<file path="src/rtl/exp_shift_cfg_seq.sv">
// exp_shift_cfg_seq: runtime configuration sequencer for the exponent shifter.
// A config write is accepted only in RUN. It is held pending until the next
// frame boundary of the monitored stream and then applied. After that the
// block reports settle while the exponent average refills over avg_len frames.
// Optional macro EXP_SHIFT_CFG_STATS_EN: when defined, frame_cnt counts frame
// starts; when undefined, frame_cnt is tied to zero.
module exp_shift_cfg_seq #(
    parameter logic [9:0] DEF_FFT_SIZE = 10'd512,
    parameter logic [8:0] DEF_AVG_LEN  = 9'd256
) (
    input  logic        clk,
    input  logic        sync_reset,
    input  logic        cfg_valid,
    input  logic [9:0]  cfg_fft_size,
    input  logic [8:0]  cfg_avg_len,
    output logic        cfg_ready,
    input  logic        mon_tvalid,
    input  logic        mon_tready,
    input  logic [23:0] mon_tuser,
    output logic [9:0]  fft_size,
    output logic [8:0]  avg_len,
    output logic        avg_restart,
    output logic        settle,
    output logic        cfg_err,
    output logic [31:0] frame_cnt
);

    typedef enum logic [1:0] {RUN, PEND, SETTLE} state_t;

    state_t     state;
    state_t     state_next;
    logic [9:0] pend_fft_size;
    logic [8:0] pend_avg_len;
    logic [8:0] settle_cnt;
    logic [8:0] settle_cnt_inc;
    logic       frame_start;
    logic       accept;
    logic       fft_ok;
    logic       avg_ok;
    logic       cfg_ok;
    logic       unused_tuser;

    // Only the FFT bin field of tuser identifies a frame boundary.
    assign unused_tuser   = ^mon_tuser[23:9];
    assign frame_start    = mon_tvalid && mon_tready && (mon_tuser[8:0] == 9'd0);
    assign accept         = cfg_valid && cfg_ready;
    assign settle_cnt_inc = settle_cnt + 9'd1;

    // A legal FFT size is a single set bit between 8 and 512.
    assign fft_ok = ((cfg_fft_size & (cfg_fft_size - 10'd1)) == 10'd0)
                    && (cfg_fft_size >= 10'd8) && (cfg_fft_size <= 10'd512);
    assign avg_ok = (cfg_avg_len != 9'd0) && (cfg_avg_len <= 9'd256);
    assign cfg_ok = fft_ok && avg_ok;

    assign cfg_ready = (state == RUN);
    assign settle    = (state == SETTLE);

    // State register; reset returns to RUN.
    always_ff @(posedge clk or posedge sync_reset) begin
        if (sync_reset) state <= RUN;
        else            state <= state_next;
    end

    // Next-state logic: RUN waits for a legal write, PEND for a frame start,
    // SETTLE for avg_len further frame starts.
    always_comb begin
        state_next = state;
        case (state)
            RUN:     if (accept && cfg_ok) state_next = PEND;
            PEND:    if (frame_start) state_next = SETTLE;
            SETTLE:  if (frame_start && (settle_cnt_inc == avg_len)) state_next = RUN;
            default: state_next = RUN;
        endcase
    end

    // Config datapath: error flag, pending latch, applied values and settle count.
    always_ff @(posedge clk or posedge sync_reset) begin
        if (sync_reset) begin
            fft_size      <= DEF_FFT_SIZE;
            avg_len       <= DEF_AVG_LEN;
            avg_restart   <= 1'b0;
            cfg_err       <= 1'b0;
            pend_fft_size <= 10'd0;
            pend_avg_len  <= 9'd0;
            settle_cnt    <= 9'd0;
        end else begin
            avg_restart <= 1'b0;
            case (state)
                RUN: begin
                    if (accept) begin
                        if (cfg_ok) begin
                            cfg_err       <= 1'b0;
                            pend_fft_size <= cfg_fft_size;
                            pend_avg_len  <= cfg_avg_len;
                        end else begin
                            cfg_err <= 1'b1;
                        end
                    end
                end
                PEND: begin
                    if (frame_start) begin
                        fft_size    <= pend_fft_size;
                        avg_len     <= pend_avg_len;
                        avg_restart <= 1'b1;
                        settle_cnt  <= 9'd0;
                    end
                end
                SETTLE: begin
                    if (frame_start) settle_cnt <= settle_cnt_inc;
                end
                default: ;
            endcase
        end
    end

`ifdef EXP_SHIFT_CFG_STATS_EN
    logic [31:0] frame_cnt_q;

    // Free-running frame-start counter, wrapping naturally at 2^32.
    always_ff @(posedge clk or posedge sync_reset) begin
        if (sync_reset)       frame_cnt_q <= 32'd0;
        else if (frame_start) frame_cnt_q <= frame_cnt_q + 32'd1;
    end

    assign frame_cnt = frame_cnt_q;
`else
    assign frame_cnt = 32'd0;
`endif

endmodule

</file>
<file path="config.mk">
export PLATFORM = ihp-sg13g2
export DESIGN_NAME = exp_shift_cfg_seq
export DESIGN_NICKNAME = d
export VERILOG_FILES = /design/src/rtl/exp_shift_cfg_seq.sv
export SDC_FILE = /design/constraint.sdc
export NUM_CORES = 1
export LEC_CHECK = 0
export BUFFER_PORTS_ARGS = -buffer_cell sg13g2_buf_2
export CAP_MARGIN = 20
export CORE_AREA = 18 18 122 125
export CTS_BUF_LIST = sg13g2_buf_16
export DETAILED_ROUTE_END_ITERATION = 7
export DIE_AREA = 0 0 140 143
export PLACE_DENSITY = 0.77
export REMOVE_ABC_BUFFERS = 1
export SYNTH_ARGS = -nofsm -noshare
export SYNTH_HDL_FRONTEND = slang
export SYNTH_SLANG_ARGS = --single-unit
</file>
<file path="constraint.sdc">
create_clock -name clk -period 1.63 [get_ports clk]
set_input_delay 0.163 -clock clk [delete_from_list [all_inputs] [get_ports clk]]
set_output_delay 0.163 -clock clk [all_outputs]
set_load 0.01 [all_outputs]
</file>
==> results of run 1 <==
logic make-up after synthesis:
group | synth area share, %
buffers and inverters | 8.41
XOR/XNOR | 3.40
multiplexers | 12.8
other | 0.154
flip-flops | 53.1
AO/OA/AOI/OAI | 6.91
AND/OR/NAND/NOR | 15.2
worst max path at each step:
stage	to	slack, ps	cells after the start
after floorplan	avg_len[0]$_DFFE_PP0P_	370	1
after global placement	pend_avg_len[7]$_DFFE_PP0P_	220	8
after detailed placement	pend_avg_len[2]$_DFFE_PP0P_	210	8
after CTS	state[1]$_DFFE_PP0P_	320	7
after global routing	state[1]$_DFFE_PP0P_	150	7
final	state[1]$_DFFE_PP0P_	300	7
flip-flops by register name, summed over array words and instances (netlist names):
signal,cells
state,2
avg_len,9
settle_cnt,9
fft_size,10
pend_avg_len,9
cfg_err,1
avg_restart,1
pend_fft_size,10
cell usage in the layout (no fill, tap or decap), types with 5 or more instances in the layout:
master / n
a21oi_1: 7
and2_1: 6
buf_1: 16
buf_16: 9
buf_2: 58
dfrbpq_1: 51
inv_1: 8
mux2_1: 32
nand2_1: 8
nand2b_1: 10
nand4_1: 5
nor2_1: 10
nor2b_1: 6
nor4_1: 5
o21ai_1: 21
tielo: 32
xnor2_1: 6
xor2_1: 5
through the flow:
stage	area, µm²	worst slack (ps)	hold slack, ps	total power, mW
final	5640	297	200	2.99
after CTS	5640	315	186	3.00
after global routing	5640	148	190	3.07
after floorplan	4550	367	255	1.78
after global placement	5200	219	264	1.83
after detailed placement	5200	212	266	1.83
where the power goes:
part	switching [mW]	internal, mW
combinational	0.0665	0.0434
clock	0.358	0.811
sequential	0.00511	1.71
total	0.429	2.56
layer usage:
| layer | track usage [%] | vias up | share of wire (%) |
|---|---|---|---|
| Metal4 | 0.145 | 0 | 2.4 |
| Metal1 | - | 988 | - |
| Metal2 | 16.0 | 806 | 56 |
| Metal3 | 8.64 | 39 | 41 |
| Metal5 | 0 | - | 0 |
worst max-delay path, delay by kind of cell (launching register included):
family          cells  cell delay, ps
simple gates        3             460
xor+xnor            2             240
flops               1             210
buf+inv             1             160
compound gates      1             120
cell type report:
| type | instances | area [µm²] | area share (%) |
|---|---|---|---|
| Sequential cell | 51 | 2500 | 44.3 |
| Multi-Input combinational cell | 151 | 1800 | 31.9 |
| Timing Repair Buffer | 75 | 657 | 11.6 |
| Clock buffer | 9 | 408 | 7.24 |
| Tie cell | 32 | 232 | 4.12 |
| Clock inverter | 5 | 27.2 | 0.483 |
| Inverter | 3 | 16.3 | 0.290 |
==> results by group, run 1 <==
Worst setup path
  • Slowest library cell on the worst path: dfrbpq_1
  • Setup CP Type: flop to flop
  • Critical path launch point: settle_cnt[1]$_DFFE_PP0P_
  • CP Capture Type: flop
  • CP max FO: 6
  • Worst R2R Path Depth: 7
  • Worst r2r dst: state[1]$_DFFE_PP0P_
  • Cell breakdown of the critical path: buf_1 > nand3_1 > xor2_1 > xnor2_1 > or4_1 > nor4_1 > a21oi_1
  • Max incr delay on CP: 210 ps
  • Flop-to-flop setup slack: 300 ps
  • Startpoint Class: flop
  • Worst EP arrival: 1360 ps
  • Required time of the critical path: 1660 ps
  • Worst flop-to-flop path startpoint: settle_cnt[1]$_DFFE_PP0P_

Logic synthesis
  • Synth area leaders: dfrbpq_1, mux2_1, buf_1
  • Syn. warnings: 1
  • Dominant synthesized flop cell: dfrbpq_1
  • Synth cell types: 34
  • Synthesized area per cell: 19.0 µm²
  • Mapped Cells: 247
  • Largest area contributor in the netlist: dfrbpq_1
  • Yosys top cell area share: 53.1%
  • Sequential fraction of the synthesis area: 53.1%
  • #FFs+latches synth: 51
  • Most frequent cells after synthesis: dfrbpq_1, buf_1, mux2_1, o21ai_1
  • Top-count cell post-synth: dfrbpq_1
  • Synthesized cell area: 0.00470 mm²

Die
  • Tapcells: 0
  • Core region area: 0.0110 mm²
  • Io pins: 103
  • # rows: 28
  • Die span in y: 143 µm
  • Area of the die: 0.0200 mm²
  • Die span in x: 140 µm
  • Starting density of the core: 42.8%

STA
  • Unrepaired setup endpoints after global routing: false
  • Slew margin rel.: 90.1%
  • Worst slew pin tran: 249 ps
  • Fin crit period: 1330 ps
  • Count of final setup violators: 0
  • Fin crit share: 81.8%
  • Setup_tns: 0 ps
  • Max Fclk: 0.750 GHz
  • Final Max Tran Viols: 0
  • Clock skew: 4.66 ps
  • Max-fanout violation count: 0
  • Final Hold Fails: 0

Clock tree
  • Setup bufs post-CTS: 0
  • Hold buffer count at CTS: 0
  • H-tree depth: 3
  • Clock sink total: 51
  • Clk slew on worst S/H paths: 20 ps
  • Root buffer cell: buf_16
  • TritonCTS Buffers: 9
  • Worst-Skew Late Latency: 160 ps
  • Post-CTS sizing: 0
  • CTS max path bufs: 2
  • CTS tree: done

Routing
  • Iter 0 DRT Violations: 120
  • Wl on Metal2: 4.78 mm
  • DR WL Metal3: 3.50 mm
  • ANT nets after route: 0
  • DR WL/cell: 26.0 µm
  • Metal4 WL: 202 µm
  • Vias per cell: 5.62
  • DRC viols: 0
  • DR pass1 iterations: 4
  • DR vias: 1,833
  • Final wirelength: 8.48 mm

Global route
  • Total GRT Usage: 5.93%
  • GRT overflow: 0
  • Initial antenna violation count: 0
  • First-pass GRT wire length: 12.9 mm
  • Vias in the first global route: 1,917
  • Largest net degree at the start of global routing: 9

Cells and area
  • Final core occ: 51.4%
  • Proportion of layout cells with a drive suffix above 1: 23.0%
  • Antenna Cells: 0
  • Layout net count: 371
  • Non-filler cells, final: 326
  • Fill cells: 614
  • Layout area overhead: 20.0%

Run
  • Max-cap violations: 0

Placed design
  • # placed instances: 312
  • Port bufs: 55
  • Hpwl dp: 6.83 mm
  • Routability cong.: 0.512

Hold path
  • Hold depth: 2
  • Hold Path Class: input port to flop
  • Hold path endpoint: pend_avg_len[4]$_DFFE_PP0P_
  • Hold Startpoint: cfg_avg_len[4]

Power
  • PwrDens: 531 mW/mm²
  • VDD IR max: 5.34 mV
  • P_leak: 369 nW

Status
  • Status: finished, final reports clean
No activity file was read; power rests on OpenSTA's default activity.
==> inputs of run 2 (changes only) <==
- clock period: 1.63 -> 1.24 ns (I/O delays scaled with it)
==> results by group, run 2 (synthesized netlist as in run 1, its figures left out) <==
Cells and area
  • Commonest non-fill, non-tap cell in the layout: buf_2
  • Layout net count: 382 (+3.0%)
  • Final core occ: 52.4% (+1.0 points)
  • Proportion of layout cells with a drive suffix above 1: 25.2% (+2.2 points)
  • Layout area overhead: 22.3%
  • Antenna Cells: 0 (unchanged)
  • Commonest cells after routing, fill and taps aside: buf_2, dfrbpq_1, mux2_1, tielo, buf_1
  • Fill cells: 591 (-3.7%)
  • Biggest regs: fft_size x10, pend_fft_size x10

Die
  • Tapcells: 0 (unchanged)
  • Die span in y: 143 µm (unchanged)
  • Io pins: 103 (unchanged)
  • Die span in x: 140 µm (unchanged)
  • Starting density of the core: 42.8% (unchanged)
  • Area of the die: 0.0200 mm² (unchanged)
  • Core region area: 0.0110 mm² (unchanged)
  • # rows: 28 (unchanged)

Clock tree
  • CTS max path bufs: 2 (unchanged)
  • Root buffer cell: buf_16
  • Clk slew on worst S/H paths: 20 ps (about the same)
  • CTS tree: done
  • H-tree depth: 3 (unchanged)
  • Setup bufs post-CTS: 0 (unchanged)
  • Clock sink total: 51 (unchanged)
  • TritonCTS Buffers: 9 (unchanged)
  • Worst-Skew Late Latency: 170 ps (about the same)

Routing
  • Vias per cell: 5.52 (-1.9%)
  • DR WL/cell: 25.0 µm (-3.8%)
  • Final wirelength: 8.43 mm (-0.55%)
  • DRC viols: 0 (unchanged)
  • DR pass1 iterations: 4 (unchanged)
  • ANT nets after route: 0 (unchanged)
  • DR vias: 1,859 (+1.4%)
  • Iter 0 DRT Violations: 94 (-22%)

Global route
  • GRT overflow: 0 (unchanged)
  • First-pass GRT wire length: 13.0 mm (+0.39%)
  • Total GRT Usage: 6.03% (+0.097 points)
  • Initial antenna violation count: 0 (unchanged)
  • Vias in the first global route: 1,907 (-0.52%)
  • Largest net degree at the start of global routing: 9 (unchanged)

Worst setup path
  • Setup CP Type: flop to flop
  • Worst R2R Path Depth: 6 (-1)
  • Worst path depth: 6 (-1)
  • Cell breakdown of the critical path: and4_2 > and3_2 > xor2_1 > a21oi_1 > o21ai_1 > a21oi_1
  • WP buf/inv: 0 (-1)
  • Slowest library cell on the worst path: dfrbpq_2
  • Max incr delay on CP: 210 ps (about the same)
  • Worst EP arrival: 1160 ps (-200 ps)
  • CP Capture Type: flop
  • CP max FO: 6 (unchanged)
  • Cell mode on critical path: a21oi_1
  • Required time of the critical path: 1270 ps (-390 ps)
  • Cell family contributing the most delay on the critical path: simple AND/OR/NAND/NOR gates
  • Startpoint Class: flop

STA
  • Count of final setup violators: 0 (unchanged)
  • Final Hold Fails: 0 (unchanged)
  • Min Hold Slack: 160 ps (-40.5 ps)
  • Worst slew pin tran: 241 ps (-7.41 ps)
  • Unrepaired setup endpoints after global routing: false
  • Fin crit share: 90.5% (+8.7 points)
  • Fin crit period: 1120 ps (-211 ps)
  • Final Max Tran Viols: 0 (unchanged)
  • Max-fanout violation count: 0 (unchanged)
  • Clock skew: 5.98 ps (+1.32 ps)
  • Max Fclk: 0.892 GHz (+19%)
  • Slew margin rel.: 90.4% (+0.30 points)

Power
  • P_leak: 366 nW (-0.61%)
  • VDD IR max: 7.13 mV (+34%)
  • PwrDens: 686 mW/mm² (+29%)

Placed design
  • Port bufs: 55 (unchanged)
  • Hpwl dp: 6.88 mm (+0.70%)
  • Routability cong.: 0.511 (-0.23%)

Hold path
  • Hold Path Class: input port to flop
  • Hold depth: 2 (unchanged)

Status
  • Status: finished, final reports clean

Run
  • Max-cap violations: 0 (unchanged)
-- run 2: changes by cell type in the layout (fill, tap and decap cells not counted), moves of 2 or more --
cell,previous run,this run
dfrbpq_1,51,49
buf_1,16,23
dfrbpq_2,0,2
buf_2,58,61
-- run 2: power by group --
| part | internal [mW] | total, mW | switching, mW |
|---|---|---|---|
| logic | 0.0597 | 0.147 | 0.0877 |
| clock network | 1.07 | 1.54 | 0.476 |
| registers | 2.25 | 2.25 | 0.00678 |
-- run 2: worst register-to-register path: stages, from the launching register on --
cell	delay, ps
dfrbpq_2	210
and4_2	210
and3_2	190
xor2_1	110
a21oi_1	80
o21ai_1	110
a21oi_1	80
-- run 2: repair_timing --
action	in CTS	in global routing
hold endpoints to repair	0	0
endpoints found under the setup margin	0	3
gates resized for setup	0	6
hold buffers	0	0
-- run 2: per-layer routing --
metal	share of wire [%]	track usage [%]	routed length, µm
Metal5	0	0	0
Metal4	1.2	0	97
Metal3	41	8.83	3490
Metal2	57	16.3	4850
-- run 2: stage by stage --
stage / TNS, ps / instances / cell area [µm²] / worst slack (ps) / total power [mW]
global route: 0 / 337 / 5750 / 5.80 / 4.03
finish: 0 / 337 / 5750 / 118 / 3.94
global placement: -52.1 / 323 / 5300 / -13.1 / 2.41
detailed placement: 0 / 323 / 5300 / 9.66 / 2.41
CTS: 0 / 337 / 5730 / 53.5 / 3.96
floorplan: 0 / 237 / 4550 / 15.8 / 2.34
-- run 2: worst paths after layout --
kind	from	endpoint	slack (ps)
setup / recovery	settle_cnt[2]$_DFFE_PP0P_	state[1]$_DFFE_PP0P_	120
min in group asynchronous	sync_reset	avg_len[8]$_DFFE_PP1P_	290
hold reg to reg	pend_avg_len[8]$_DFFE_PP0P_	avg_len[8]$_DFFE_PP1P_	270
max in group asynchronous	sync_reset	avg_len[7]$_DFFE_PP0P_	550
setup reg to reg	settle_cnt[2]$_DFFE_PP0P_	state[1]$_DFFE_PP0P_	120
hold / removal	cfg_avg_len[3]	pend_avg_len[3]$_DFFE_PP0P_	160
-- run 2: cell type report --
| type | instances | area (µm²) | area share (%) |
|---|---|---|---|
| Sequential cell | 51 | 2500 | 43.5 |
| Multi-Input combinational cell | 151 | 1820 | 31.6 |
| Timing Repair Buffer | 86 | 749 | 13.0 |
| Clock buffer | 9 | 408 | 7.10 |
| Tie cell | 32 | 232 | 4.04 |
| Clock inverter | 5 | 27.2 | 0.473 |
| Inverter | 3 | 16.3 | 0.284 |
==> inputs of run 3 (changes only) <==
==> constraint.sdc (replaced) <==
create_clock -name clk -period 1.24 [get_ports clk]
set_input_delay 0.186 -clock clk [delete_from_list [all_inputs] [get_ports clk]]
set_output_delay 0.186 -clock clk [all_outputs]
set_load 0.01 [all_outputs]
==> results by group, run 3 (synthesized netlist as in run 1, its figures left out) <==
Worst setup path
  • Required time of the critical path: 1280 ps (about the same)
  • CP Capture Type: flop
  • Worst R2R Path Depth: 7 (+1)
  • Setup CP Type: input port to flop
  • Worst flop-to-flop path startpoint: state[1]$_DFFE_PP0P_
  • Startpoint Class: input port
  • CP endpoint: pend_fft_size[6]$_DFFE_PP0P_
  • Worst EP arrival: 1200 ps (+40 ps)
  • Worst r2r dst: pend_fft_size[6]$_DFFE_PP0P_
  • Critical path launch point: cfg_avg_len[0]
  • CP max FO: 6 (unchanged)
  • Flop-to-flop setup slack: 90 ps (-30 ps)

Power
  • PwrDens: 678 mW/mm² (-1.2%)
  • Seq pwr share: 57.0% (-0.2 points)
  • Sw Ratio: 14.5% (+0.072 points)
  • P_leak: 358 nW (-2.2%)
  • Clock network power share: 39.2% (about the same)
  • Int Power: 3.38 mW (about the same)
  • Sw power: 0.574 mW (+0.67%)
  • Logic gate share of total power: 3.8% (about the same)
  • VDD IR max: 6.86 mV (-3.8%)

Routing
  • Final wirelength: 8.42 mm (-0.12%)
  • Vias per cell: 5.36 (-2.9%)
  • DR WL/cell: 24.3 µm (-2.7%)
  • DR vias: 1,853 (-0.32%)
  • DR pass1 iterations: 4 (unchanged)
  • Iter 0 DRT Violations: 102 (+8.5%)
  • DRC viols: 0 (unchanged)
  • ANT nets after route: 0 (unchanged)

STA
  • Final Hold Fails: 0 (unchanged)
  • Worst slew pin tran: 211 ps (-30.2 ps)
  • Min Hold Slack: 230 ps (+70.2 ps)
  • Fin crit period: 1160 ps (+39.0 ps)
  • Fin crit share: 93.6% (+3.1 points)
  • PnR worst setup slack: 79.4 ps (-39.0 ps)
  • Max Fclk: 0.862 GHz (-3.4%)
  • Clock skew: 2.97 ps (-3.01 ps)
  • Slew margin rel.: 91.6% (+1.2 points)
  • Max-fanout violation count: 0 (unchanged)
  • Final Max Tran Viols: 0 (unchanged)
  • Count of final setup violators: 0 (unchanged)
  • Unrepaired setup endpoints after global routing: false

Global route
  • First-pass GRT wire length: 13.1 mm (+1.1%)
  • Largest net degree at the start of global routing: 9 (unchanged)
  • Total GRT Usage: 5.99% (-0.036 points)
  • Vias in the first global route: 1,979 (+3.8%)
  • GRT overflow: 0 (unchanged)
  • Initial antenna violation count: 0 (unchanged)

Hold path
  • Hold Path Class: input port to flop

Die
  • Io pins: 103 (unchanged)
  • Core region area: 0.0110 mm² (unchanged)
  • # rows: 28 (unchanged)
  • Starting density of the core: 42.8% (unchanged)
  • Die span in y: 143 µm (unchanged)
  • Die span in x: 140 µm (unchanged)
  • Tapcells: 0 (unchanged)
  • Area of the die: 0.0200 mm² (unchanged)

Placed design
  • Hpwl dp: 6.90 mm (+0.36%)
  • Pre-CTS setup slack: -104 ps (-114 ps)
  • Routability cong.: 0.517 (+1.3%)
  • DP Area: 0.00538 mm² (+1.6%)
  • Port bufs: 55 (unchanged)

Cells and area
  • Design area: 0.00583 mm² (+1.4%)
  • Layout area overhead: 24.0%
  • Commonest non-fill, non-tap cell in the layout: buf_2
  • Antenna Cells: 0 (unchanged)
  • Fill cells: 601 (+1.7%)
  • Multi-input logic area: 0.00181 mm² (-0.30%)
  • Commonest cells after routing, fill and taps aside: buf_2, dfrbpq_1, mux2_1, tielo, buf_1
  • Biggest regs: fft_size x10, pend_fft_size x10
  • Proportion of layout cells with a drive suffix above 1: 24.3% (-0.95 points)
  • Layout net count: 391 (+2.4%)
  • FF+latch area: 0.00250 mm² (-0.15%)

Clock tree
  • CTS tree: done
  • Hold buffer count at CTS: 0 (unchanged)
  • Clock sink total: 51 (unchanged)
  • CTS max path bufs: 2 (unchanged)
  • Clk slew on worst S/H paths: 20 ps (about the same)
  • Worst-Skew Late Latency: 160 ps (about the same)
  • Setup bufs post-CTS: 0 (unchanged)
  • H-tree depth: 3 (unchanged)
  • Root buffer cell: buf_16
  • TritonCTS Buffers: 9 (unchanged)

Run
  • Max-cap violations: 0 (unchanged)

Status
  • Status: finished, final reports clean
run 3: changes by cell type in the layout (fill, tap and decap cells not counted), sizes merged:
| cell | previous run | this run |
|---|---|---|
| buf | 95 | 104 |
run 3: area by class of cell:
class | count | area share [%]
clock buffer | 9 | 7.00
timing repair buffer | 95 | 14.3
multi-input combinational | 151 | 31.1
inverter | 3 | 0.280
tie | 32 | 3.98
clock inverter | 5 | 0.467
sequential | 51 | 42.9
run 3: layer usage:
metal | wire (µm) | track usage (%) | up-vias
Metal1 | - | - | 1028
Metal5 | 0 | 0 | -
Metal2 | 4780 | 15.9 | 801
Metal3 | 3510 | 9.01 | 24
Metal4 | 132 | 0 | 0
run 3: what timing repair did:
| action | 4_1_cts | 5_1_grt |
|---|---|---|
| gates resized for setup | 0 | 2 |
| endpoints found under the setup margin | 0 | 13 |
| hold endpoints to repair | 0 | 0 |
run 3: how the worst min path moves through the flow:
stage	from	cells after the start	end	slack, ps
2_1_floorplan	pend_fft_size[0]$_DFFE_PP0P_	1	pend_fft_size[0]$_DFFE_PP0P_	250
3_3_place_gp	pend_fft_size[2]$_DFFE_PP0P_	1	pend_fft_size[2]$_DFFE_PP0P_	260
3_5_place_dp	pend_fft_size[0]$_DFFE_PP0P_	1	pend_fft_size[0]$_DFFE_PP0P_	270
4_1_cts	cfg_fft_size[4]	2	pend_fft_size[4]$_DFFE_PP0P_	220
5_1_grt	cfg_fft_size[4]	2	pend_fft_size[4]$_DFFE_PP0P_	220
6_report	cfg_avg_len[2]	2	pend_avg_len[2]$_DFFE_PP0P_	230
run 3: power by group through the flow:
| stage | registers, mW | logic [mW] | clock network, mW |
|---|---|---|---|
| 2_1_floorplan | 2.27 | 0.0633 | 0 |
| 3_3_place_gp | 2.27 | 0.145 | 0 |
| 3_5_place_dp | 2.27 | 0.148 | 0 |
| 4_1_cts | 2.25 | 0.148 | 1.56 |
| 5_1_grt | 2.25 | 0.169 | 1.63 |
| 6_report | 2.25 | 0.152 | 1.55 |
run 3: critical path: stages:
cell,delay [ps]
buf_2,60
nor4_1,220
nand2_1,110
xor2_1,110
nand3_1,50
or2_1,140
buf_4,150
mux2_1,170
run 3: through the flow:
step	TNS (ps)	power (mW)	instances	utilization, %
2_1_floorplan	-2360	2.34	237	-
3_5_place_dp	-1480	2.42	332	49.1
5_1_grt	0	4.06	346	53.1
6_report	0	3.95	346	53.1
3_3_place_gp	-1400	2.41	332	49.1
4_1_cts	0	3.96	346	53.0
